File: config.mk
export PLATFORM = asap7
export DESIGN_NAME = time_keeper
export DESIGN_NICKNAME = d
export VERILOG_FILES = /design/src/rtl/time_keeper.sv
export SDC_FILE = /design/constraint.sdc
export NUM_CORES = 1
export LEC_CHECK = 0
export ABC_AREA = 1
export BUFFER_PORTS_ARGS = -buffer_cell BUFx2_ASAP7_75t_R
export CAP_MARGIN = 10
export CORE_ASPECT_RATIO = 0.9
export CORE_UTILIZATION = 53
export CORNER = TC
export CTS_BUF_LIST = BUFx16f_ASAP7_75t_R
export DETAILED_ROUTE_END_ITERATION = 8
export PLACE_DENSITY_LB_ADDON = 0.3
export REMOVE_ABC_BUFFERS = 1
export SYNTH_ARGS = -nofsm -noshare
export SYNTH_HDL_FRONTEND = slang
export SYNTH_SLANG_ARGS = --single-unit
File: constraint.sdc
# times in ps, capacitances in fF
create_clock -name clk -period 257 [get_ports clk]
set_input_delay 51.4 -clock clk [delete_from_list [all_inputs] [get_ports clk]]
set_output_delay 51.4 -clock clk [all_outputs]
set_load 1 [all_outputs]
File: src/rtl/time_keeper.sv
// rtl/time_keeper.sv - time-of-day counter with alarm ring (optional alarm: TIME_KEEPER_ALARM_EN)
module time_keeper #(
  parameter int HOURS_MAX    = 24,
  parameter int RING_SECONDS = 60
) (
  input  logic        clk,
  input  logic        rstn,
  input  logic        clk_sec,
  input  logic        time_we,
  input  logic [16:0] time_in,
  input  logic        alarm_we,
  input  logic [10:0] alarm_in,
  input  logic        alarm_arm,
  input  logic        alarm_ack,
  output logic [4:0]  hours,
  output logic [5:0]  minutes,
  output logic [5:0]  seconds,
  output logic        sec_tick,
  output logic        alarm_ring
);

  logic       r_sec_prev;
  logic [4:0] r_hours;
  logic [5:0] r_minutes;
  logic [5:0] r_seconds;
  logic       r_sec_tick;

  logic       w_tick;
  logic       w_time_ld;
  logic       w_count;
  logic       w_sec_wrap;
  logic       w_min_wrap;
  logic       w_hr_wrap;
  logic [5:0] w_nxt_sec;
  logic [5:0] w_nxt_min;
  logic [4:0] w_nxt_hr;

  // Rising edge of the one-second wave; a level held high or low gives no further ticks.
  assign w_tick = clk_sec & ~r_sec_prev;

  // A time load is accepted only when every field is in range; a valid load displaces the tick.
  assign w_time_ld = time_we && (time_in[5:0] <= 6'd59) && (time_in[11:6] <= 6'd59)
                     && (time_in[16:12] < 5'(HOURS_MAX));
  assign w_count   = w_tick & ~w_time_ld;

  assign w_sec_wrap = (r_seconds == 6'd59);
  assign w_min_wrap = (r_minutes == 6'd59);
  assign w_hr_wrap  = (r_hours == 5'(HOURS_MAX - 1));
  assign w_nxt_sec  = w_sec_wrap ? 6'd0 : r_seconds + 6'd1;
  assign w_nxt_min  = w_sec_wrap ? (w_min_wrap ? 6'd0 : r_minutes + 6'd1) : r_minutes;
  assign w_nxt_hr   = (w_sec_wrap && w_min_wrap) ? (w_hr_wrap ? 5'd0 : r_hours + 5'd1) : r_hours;

  // Edge-detect history, time registers and the registered per-second pulse.
  always_ff @(posedge clk or negedge rstn) begin
    if (!rstn) begin
      r_sec_prev <= 1'b0;
      r_hours    <= 5'd0;
      r_minutes  <= 6'd0;
      r_seconds  <= 6'd0;
      r_sec_tick <= 1'b0;
    end else begin
      r_sec_prev <= clk_sec;
      r_sec_tick <= w_count;
      if (w_time_ld) begin
        r_hours   <= time_in[16:12];
        r_minutes <= time_in[11:6];
        r_seconds <= time_in[5:0];
      end else if (w_tick) begin
        r_hours   <= w_nxt_hr;
        r_minutes <= w_nxt_min;
        r_seconds <= w_nxt_sec;
      end
    end
  end

  assign hours    = r_hours;
  assign minutes  = r_minutes;
  assign seconds  = r_seconds;
  assign sec_tick = r_sec_tick;

`ifdef TIME_KEEPER_ALARM_EN
  localparam int RW = $clog2(RING_SECONDS + 1);

  typedef enum logic {ST_IDLE, ST_RING} state_t;

  state_t      r_state;
  state_t      w_state_nxt;
  logic [4:0]  r_alarm_hh;
  logic [5:0]  r_alarm_mm;
  logic [RW-1:0] r_ring_cnt;
  logic [RW-1:0] w_ring_cnt_nxt;
  logic        w_alarm_ld;
  logic        w_match;

  assign w_alarm_ld = alarm_we && (alarm_in[5:0] <= 6'd59) && (alarm_in[10:6] < 5'(HOURS_MAX));

  // Only a counted tick that lands on hh:mm:00 can trigger; direct time loads never do.
  assign w_match = w_count && alarm_arm && (w_nxt_hr == r_alarm_hh)
                   && (w_nxt_min == r_alarm_mm) && (w_nxt_sec == 6'd0);

  // Alarm time register, independent of ticks and ringing.
  always_ff @(posedge clk or negedge rstn) begin
    if (!rstn) begin
      r_alarm_hh <= 5'd0;
      r_alarm_mm <= 6'd0;
    end else if (w_alarm_ld) begin
      r_alarm_hh <= alarm_in[10:6];
      r_alarm_mm <= alarm_in[5:0];
    end
  end

  // Alarm state and ring-duration counter registers.
  always_ff @(posedge clk or negedge rstn) begin
    if (!rstn) begin
      r_state    <= ST_IDLE;
      r_ring_cnt <= '0;
    end else begin
      r_state    <= w_state_nxt;
      r_ring_cnt <= w_ring_cnt_nxt;
    end
  end

  // Next state: trigger beats a coincident ack; ack/disarm/timeout end the ring.
  always_comb begin
    w_state_nxt    = r_state;
    w_ring_cnt_nxt = r_ring_cnt;
    case (r_state)
      ST_IDLE: begin
        if (w_match) begin
          w_state_nxt    = ST_RING;
          w_ring_cnt_nxt = '0;
        end
      end
      ST_RING: begin
        if (alarm_ack || !alarm_arm) begin
          w_state_nxt = ST_IDLE;
        end else if (w_count) begin
          w_ring_cnt_nxt = r_ring_cnt + 1'b1;
          if (r_ring_cnt == RW'(RING_SECONDS - 1)) begin
            w_state_nxt = ST_IDLE;
          end
        end
      end
      default: w_state_nxt = ST_IDLE;
    endcase
  end

  assign alarm_ring = (r_state == ST_RING);
`else
  logic w_unused_alarm;

  // Alarm inputs have no effect in the timekeeping-only build.
  assign w_unused_alarm = ^{alarm_we, alarm_in, alarm_arm, alarm_ack};
  assign alarm_ring     = 1'b0;
`endif

endmodule

==> results of run 1 <==
==> sequential cells by signal, indices dropped and copies added, names as in the netlist <==
name        flops
hours           5
seconds         6
minutes         6
sec_tick        1
r_sec_prev      1
==> worst max-delay path, stage by stage, from the launching register on <==
cell	delay [ps]
DFFASRHQNx1	83
NOR2x2	28
AND3x4	38
AOI21x1	15
BUFx6f	26
NAND2x1	14
OAI21x1	9
==> cell usage after synthesis (all sizes together), types with 2 or more instances <==
cell type	number	area (um^2)
AND2	7	0.612
AO21	4	0.365
AOI21	11	1.28
AOI22	4	0.583
BUF	5	0.539
DFFASRHQN	19	7.20
INV	28	1.34
NAND2	30	2.68
NAND3	4	0.642
NOR2	20	1.92
NOR3	4	0.642
OA21	5	0.510
OAI21	14	1.63
OR3	4	0.350
XNOR2	2	0.321
XOR2	9	1.44
==> power groups by stage <==
stage | clock network [mW] | logic (mW) | registers (mW)
floorplan | 0 | 0.156 | 0.132
global placement | 0 | 0.211 | 0.130
detailed placement | 0 | 0.214 | 0.131
CTS | 0.118 | 0.214 | 0.130
global route | 0.120 | 0.223 | 0.132
finish | 0.117 | 0.213 | 0.130
==> through the flow <==
stage | utilization [%] | total power [mW]
floorplan | - | 0.288
global placement | 68.5 | 0.342
detailed placement | 68.5 | 0.345
CTS | 71.1 | 0.462
global route | 71.1 | 0.475
finish | 71.1 | 0.460
==> metal layers <==
metal	GRT usage (%)	wire length, um
M4	2.93	35
M3	14.3	196
M5	2.08	16
M6	0	0
M2	15.6	151
M7	0	0
==> layout make-up <==
class / count / area share, %
timing repair buffer: 48 / 12.9
multi-input combinational: 120 / 46.3
tie: 20 / 3.05
clock inverter: 1 / 0.203
sequential: 19 / 25.1
tap: 44 / 4.47
clock buffer: 3 / 3.35
inverter: 28 / 4.67
==> worst max path at each step <==
stage / startpoint / to / slack, ps / cells past startpoint
after floorplan: time_in[15] / seconds[3]$_DFFE_PN0P_ / -29 / 7
after global placement: time_in[16] / hours[4]$_DFFE_PN0P_ / 2 / 9
after detailed placement: time_in[16] / hours[4]$_DFFE_PN0P_ / -3 / 9
after CTS: seconds[0]$_DFFE_PN0P_ / minutes[4]$_DFFE_PN0P_ / 22 / 7
after global routing: seconds[0]$_DFFE_PN0P_ / minutes[3]$_DFFE_PN0P_ / 13 / 7
final: minutes[0]$_DFFE_PN0P_ / hours[2]$_DFFE_PN0P_ / 22 / 6
==> logic make-up (layout without fill, tap and decap cells) <==
kind of cell           Yosys count  after routing  synth area share (%)
buffers and inverters           33             80                  8.37
flip-flops                      19             19                  32.1
XOR/XNOR                        11             11                  7.85
AND/OR/NAND/NOR                 71             71                  31.9
other                            2             20                 0.389
AO/OA/AOI/OAI                   38             38                  19.5
==> flow_summary.ini, run 1 <==
[outcome]
status = finished, final reports clean

[drt]
drcViolationCount = 0
vias = 1608
first_pass_iters = 2
drtIter0Drc = 10
ant_nets = 0
routed_via_density = 5.68
wl_per_cell_um = 1.41
finalWirelength_um = 400

[placed_design]
port_buffers = 38
hpwl_um = 333
postPlaceCellArea_um2 = 27.7
placed_cells = 279
place_ws_ps = -2.91
place_congestion = 0.496

[layout]
multi_input_area_um2 = 13.3
area_growth_syn_to_layout_pct = 27.8
fillers = 213
diodes = 0
postLayoutCellArea_um2 = 28.7
fin_nets = 275
drive_gt1_share_pct = 36.0
regArea_um2 = 7.20
most-common-layout-cells = 38 x BUFx2, 29 x NAND2x1, 23 x INVx1, 19 x DFFASRHQNx1, 19 x TIEHIx1
fin_cells = 283
final_common_cell = BUFx2

[logic_synthesis]
synth_flop_cell = DFFASRHQNx1
syn_inst = 174
synth_warnings = 1
async_flop_share_pct = 100
netlist_area_um2 = 22.5
ys_types = 29
ys_seq_area_share_pct = 32.1
avgSynthCellArea_um2 = 0.129
ys_seq_elements = 19

[power_and_ir_drop]
swShare_pct = 36.9
internal-power_uw = 290
pwr-share-comb_pct = 46.4
powerDensity_mw_per_mm2 = 16000
p_switching_uw = 170
power_frac_seq_pct = 28.3
p_leak_nw = 19.6
clockPowerShare_pct = 25.4
vdd_ir_drop_max_uv = 6150

[floorplan]
die_h_um = 8.18
io_pins = 54
dieArea_um2 = 72.5
die_x_um = 8.86
core_um2 = 40.4
core.rowCount = 22
initial_utilization_pct = 55.6

[worst_setup_path]
ff2ff_path_depth = 6
regToRegEndpoint = hours[2]$_DFFE_PN0P_
crit_arrival_ps = 252
start_kind = register
endpoint_kind = register
critPathRequiredTime_ps = 274
cp_max_fo = 9
r2r-start = minutes[0]$_DFFE_PN0P_
critPathKind = reg2reg
reg2reg_slack_ps = 22

[cts]
cts-resized-gates = 0
clk_latency_ps = 37
clk_pin_slew_ps = 11
root_buffer = BUFx16f
cts_max_level = 1
postCtsSetupBuffers = 0
holdBufCountCts = 0
cts_sinks = 19
cts_buffer_depth = 2
numCtsBuffers = 3
cts_tree = built

[grt]
grt_first_pass_wirelength_um = 678
grt_usage_pct = 7.17
grt.overflow.total = 0
grt_pass1_vias = 1619
grt_max_degree = 20

[timing]
final_max_slew_viol_count = 0
rsz0062_at_grt = no
finalHoldViolCount = 0
setup_viol = 0
worst_slack_ps = 22.2
setup_tns_ps = 0
period_share_pct = 91.3
clock_skew_ps = 1.63
max_freq_mhz = 4260
slew_headroom_pct = 71.5
worst_pin_slew_ps = 91.1
fin_crit_ps = 235
fin_hold_ws_ps = 21.6

[job]
max_cap_violations = 0

[min_path]
worstHoldStart = clk_sec
holdCritPathClass = in2reg
hold_end = r_sec_prev$_DFF_PN0_
hold_depth = 1
No activity file was read; power rests on OpenSTA's default activity.
==> inputs of run 2 (changes only) <==
--- a/config.mk
+++ b/config.mk
@@ -6,13 +6,14 @@
 export NUM_CORES = 1
 export LEC_CHECK = 0
 export ABC_AREA = 1
-export BUFFER_PORTS_ARGS = -buffer_cell BUFx2_ASAP7_75t_R
 export CAP_MARGIN = 10
 export CORE_ASPECT_RATIO = 0.9
-export CORE_UTILIZATION = 53
+export CORE_UTILIZATION = 60
 export CORNER = TC
 export CTS_BUF_LIST = BUFx16f_ASAP7_75t_R
 export DETAILED_ROUTE_END_ITERATION = 8
+export DONT_BUFFER_PORTS = 1
+export GPL_ROUTABILITY_DRIVEN = 0
 export PLACE_DENSITY_LB_ADDON = 0.3
 export REMOVE_ABC_BUFFERS = 1
 export SYNTH_ARGS = -nofsm -noshare
==> flow_summary.ini, run 2 (synthesized netlist as in run 1, its figures left out) <==
[worst_setup_path]
critPathRequiredTime_ps = 275
critPathKind = reg2reg
ff2ff_path_depth = 6
endpoint_kind = register
reg2reg_slack_ps = 10
cp_max_fo = 9
regToRegEndpoint = hours[2]$_DFFE_PN0P_
r2r-start = seconds[1]$_DFFE_PN0P_
crit_arrival_ps = 265
start_kind = register

[layout]
multi_input_area_um2 = 13.3
fillers = 199
final_common_cell = NAND2x1
postLayoutCoreUtil_pct = 72.4
drive_gt1_share_pct = 24.9
fin_nets = 241
fin_cells = 247
regArea_um2 = 7.20
diodes = 0
most-common-layout-cells = 29 x NAND2x1, 24 x INVx1, 19 x DFFASRHQNx1, 19 x TIEHIx1, 17 x NOR2x1
area_growth_syn_to_layout_pct = 16.4

[min_path]
hold_depth = 0
holdCritPathClass = in2reg
worstHoldStart = clk_sec
hold_end = r_sec_prev$_DFF_PN0_

[cts]
cts_tree = built
root_buffer = BUFx16f
cts_max_level = 1
clk_latency_ps = 36
cts_buffer_depth = 2
clk_pin_slew_ps = 10
cts_sinks = 19
numCtsBuffers = 3
cts-resized-gates = 0

[floorplan]
die_h_um = 7.81
core.rowCount = 21
initial_utilization_pct = 62.2
io_pins = 54
core_um2 = 36.1
dieArea_um2 = 66.0
die_x_um = 8.45

[timing]
setup_viol = 0
rsz0062_at_grt = no
period_share_pct = 96.1
final_max_slew_viol_count = 0
max_freq_mhz = 4050
fin_crit_ps = 247
slew_headroom_pct = 72.6
worst_slack_ps = 10.0
worst_pin_slew_ps = 87.6
clock_skew_ps = 1.49
setup_tns_ps = 0
finalHoldViolCount = 0

[power_and_ir_drop]
powerDensity_mw_per_mm2 = 16600
vdd_ir_drop_max_uv = 6020
total_power_uw = 435
p_leak_nw = 17.1

[grt]
grt_pass1_vias = 1469
grt.overflow.total = 0
grt_first_pass_wirelength_um = 651
grt_max_degree = 20
grt_usage_pct = 7.97

[placed_design]
placed_cells = 238
place_ws_ps = 5.02
hpwl_um = 327
port_buffers = 0

[drt]
routed_via_density = 5.98
ant_nets = 0
first_pass_iters = 2
finalWirelength_um = 406
vias = 1478
drcViolationCount = 0
drtIter0Drc = 25
wl_per_cell_um = 1.64

[job]
max_cap_violations = 0

[outcome]
status = finished, final reports clean
==> run 2: changes by cell type in the layout (fill, tap and decap cells not counted) <==
cell    before  now
BUFx2       38    1
BUFx3        9   13
BUFx6f       1    0
INVx1       23   24
INVx2        4    3
==> run 2: metal layers <==
| layer | up-vias | part of all wire [%] | GRT usage, % | wire [um] |
|---|---|---|---|---|
| M7 | - | 0 | 0 | 0 |
| M6 | 0 | 0 | 0 | 0 |
| M5 | 0 | 6.7 | 3.07 | 27 |
| M4 | 25 | 11 | 3.93 | 46 |
| M3 | 85 | 50 | 16.7 | 203 |
| M2 | 783 | 31 | 15.5 | 127 |
| M1 | 585 | - | - | - |
==> run 2: final cells by class <==
| type | instances | area share, % |
|---|---|---|
| multi-input cells | 120 | 50.8 |
| flip-flops and latches | 19 | 27.5 |
| inverters | 28 | 5.13 |
| well taps | 42 | 4.68 |
| repair buffers | 14 | 4.63 |
| clock buffers | 3 | 3.68 |
| tie cells | 20 | 3.34 |
| clock inverters | 1 | 0.167 |
==> run 2: report_power, final <==
group / total (mW) / switching (mW) / internal (mW)
logic: 0.191 / 0.107 / 0.0844
registers: 0.128 / 0.0221 / 0.105
clock network: 0.116 / 0.0347 / 0.0815
total: 0.435 / 0.163 / 0.271
==> run 2: how the worst max path moves through the flow <==
| stage | startpoint | end | slack, ps | cells after the start |
|---|---|---|---|---|
| final | seconds[1]$_DFFE_PN0P_ | hours[2]$_DFFE_PN0P_ | 10 | 6 |
| after global routing | seconds[1]$_DFFE_PN0P_ | hours[2]$_DFFE_PN0P_ | 2 | 6 |
| after CTS | seconds[1]$_DFFE_PN0P_ | hours[2]$_DFFE_PN0P_ | 3 | 6 |
| after detailed placement | seconds[0]$_DFFE_PN0P_ | hours[1]$_DFFE_PN0P_ | 5 | 6 |
| after global placement | seconds[0]$_DFFE_PN0P_ | hours[1]$_DFFE_PN0P_ | 9 | 6 |
| after floorplan | time_in[15] | seconds[3]$_DFFE_PN0P_ | -29 | 7 |
==> run 2: what timing repair did <==
action | in CTS | in global routing
endpoints found under the hold margin | 19 | 0
setup buffers | 0 | 4
setup endpoints to repair | 0 | 5
hold buffers | 1 | 0
==> run 2: critical path, cell delays in order, from the launching register on <==
cell,delay (ps)
DFFASRHQNx1,73
NOR2x2,25
INVx2,17
NOR3x1,24
AOI21x1,40
BUFx3,33
OAI21x1,13
==> run 2: metrics by stage <==
step                      hold WS [ps]  cell area [um^2]
final                             1.67              26.2
after global routing             0.782              26.2
after CTS                         1.32              25.8
after detailed placement          30.6              24.7
after global placement            30.6              24.7
after floorplan                   30.2              22.7
==> inputs of run 3 (changes only) <==
--- a/config.mk
+++ b/config.mk
@@ -14,7 +14,7 @@
 export DETAILED_ROUTE_END_ITERATION = 8
 export DONT_BUFFER_PORTS = 1
 export GPL_ROUTABILITY_DRIVEN = 0
-export PLACE_DENSITY_LB_ADDON = 0.3
+export PLACE_DENSITY = 0.74
 export REMOVE_ABC_BUFFERS = 1
 export SYNTH_ARGS = -nofsm -noshare
 export SYNTH_HDL_FRONTEND = slang
==> flow_summary.ini, run 3 (synthesized netlist as in run 1, its figures left out) <==
[cts]
cts-resized-gates = 0
numCtsBuffers = 3
postCtsSetupBuffers = 0
root_buffer = BUFx16f
clk_pin_slew_ps = 10
clk_latency_ps = 37
cts_max_level = 1
cts_tree = built
holdBufCountCts = 1
cts_buffer_depth = 2
cts_sinks = 19

[placed_design]
postPlaceCellArea_um2 = 24.8
hpwl_um = 318
port_buffers = 0

[worst_setup_path]
r2r-start = seconds[0]$_DFFE_PN0P_
critPathRequiredTime_ps = 274
reg2reg_slack_ps = 15
start_kind = register
cp_max_fo = 10
critPathKind = reg2reg
regToRegEndpoint = minutes[4]$_DFFE_PN0P_
endpoint_kind = register
crit_arrival_ps = 259
ff2ff_path_depth = 7

[drt]
wl_m3_um = 192
finalWirelength_um = 394
ant_nets = 0
wl_per_cell_um = 1.61
first_pass_iters = 4
drt-m2-wl_um = 127
m4_length_um = 38
routed_via_density = 6.17
vias = 1511
drtIter0Drc = 19
drcViolationCount = 0

[grt]
grt_first_pass_wirelength_um = 641
grt.overflow.total = 0
grt_pass1_vias = 1527
grt_usage_pct = 7.82
grt_max_degree = 20

[layout]
multi_input_area_um2 = 13.3
regArea_um2 = 7.20
drive_gt1_share_pct = 24.6
most-common-layout-cells = 29 x NAND2x1, 23 x INVx1, 19 x DFFASRHQNx1, 19 x TIEHIx1, 17 x NOR2x1
final_common_cell = NAND2x1
area_growth_syn_to_layout_pct = 15.6
postLayoutCellArea_um2 = 26.0
postLayoutCoreUtil_pct = 71.9
diodes = 0
fin_nets = 239
fillers = 189

[timing]
final_max_slew_viol_count = 0
max_freq_mhz = 4130
slew_headroom_pct = 73.5
worst_pin_slew_ps = 84.9
finalHoldViolCount = 0
rsz0062_at_grt = no
period_share_pct = 94.2
fin_crit_ps = 242
setup_viol = 0
clock_skew_ps = 1.89

[min_path]
worstHoldStart = clk_sec
hold_end = r_sec_prev$_DFF_PN0_
holdCritPathClass = in2reg
hold_depth = 1

[floorplan]
die_h_um = 7.81
initial_utilization_pct = 62.2
core_um2 = 36.1
dieArea_um2 = 66.0
die_x_um = 8.45
io_pins = 54
core.rowCount = 21

[power_and_ir_drop]
p_leak_nw = 16.9
vdd_ir_drop_max_uv = 5420
powerDensity_mw_per_mm2 = 16700
total_power_uw = 433

[job]
max_cap_violations = 0

[outcome]
status = finished, final reports clean
-- run 3: cell types whose count changed in the layout (fill, tap and decap cells not counted), sizes merged --
| cell | delta |
|---|---|
| BUF | -2 |
-- run 3: metal layers --
metal	share of wire, %	vias to the layer above	track usage (%)
M7	0	-	0
M6	0	0	0
M5	8.9	0	4.09
M4	9.6	35	3.35
M3	49	93	16.1
M2	32	802	15.0
M1	-	581	-
-- run 3: worst max-delay path: stages (launching register included) --
cell,delay (ps)
DFFASRHQNx1,72
NOR2x2,24
INVx2,17
NOR2x1,15
NAND2x1,18
NAND2x2,36
NOR2x1,21
AOI21x1,15
-- run 3: layout make-up --
class / instances / share of cell area [%]
multi-input combinational: 120 / 51.2
sequential: 19 / 27.7
inverter: 28 / 5.16
tap: 42 / 4.71
timing repair buffer: 12 / 3.93
clock buffer: 3 / 3.70
tie: 20 / 3.37
clock inverter: 1 / 0.224
-- run 3: through the flow --
| stage | hold slack (ps) | setup slack, ps | TNS (ps) | cells |
|---|---|---|---|---|
| finish | 17.1 | 15.0 | 0 | 245 |
| global route | 15.7 | 7.56 | 0 | 245 |
| CTS | 1.30 | 15.8 | 0 | 244 |
| detailed placement | 30.7 | 11.7 | 0 | 239 |
| global placement | 30.6 | 15.8 | 0 | 239 |
| floorplan | 30.2 | -28.5 | -212 | 187 |
-- run 3: how the worst max path moves through the flow --
| stage | startpoint | to | slack [ps] |
|---|---|---|---|
| global route | seconds[1]$_DFFE_PN0P_ | minutes[4]$_DFFE_PN0P_ | 8 |
| CTS | seconds[1]$_DFFE_PN0P_ | minutes[4]$_DFFE_PN0P_ | 16 |
| detailed placement | minutes[1]$_DFFE_PN0P_ | hours[3]$_DFFE_PN0P_ | 12 |
| floorplan | time_in[15] | seconds[3]$_DFFE_PN0P_ | -29 |
| global placement | seconds[0]$_DFFE_PN0P_ | minutes[4]$_DFFE_PN0P_ | 16 |
| finish | seconds[0]$_DFFE_PN0P_ | minutes[4]$_DFFE_PN0P_ | 15 |
-- run 3: power by group --
part | total, mW | leakage (nW) | internal, mW | switching [mW]
clock network | 0.118 | 1.59 | 0.0818 | 0.0367
registers | 0.128 | 3.31 | 0.105 | 0.0229
logic | 0.186 | 12.0 | 0.0821 | 0.104
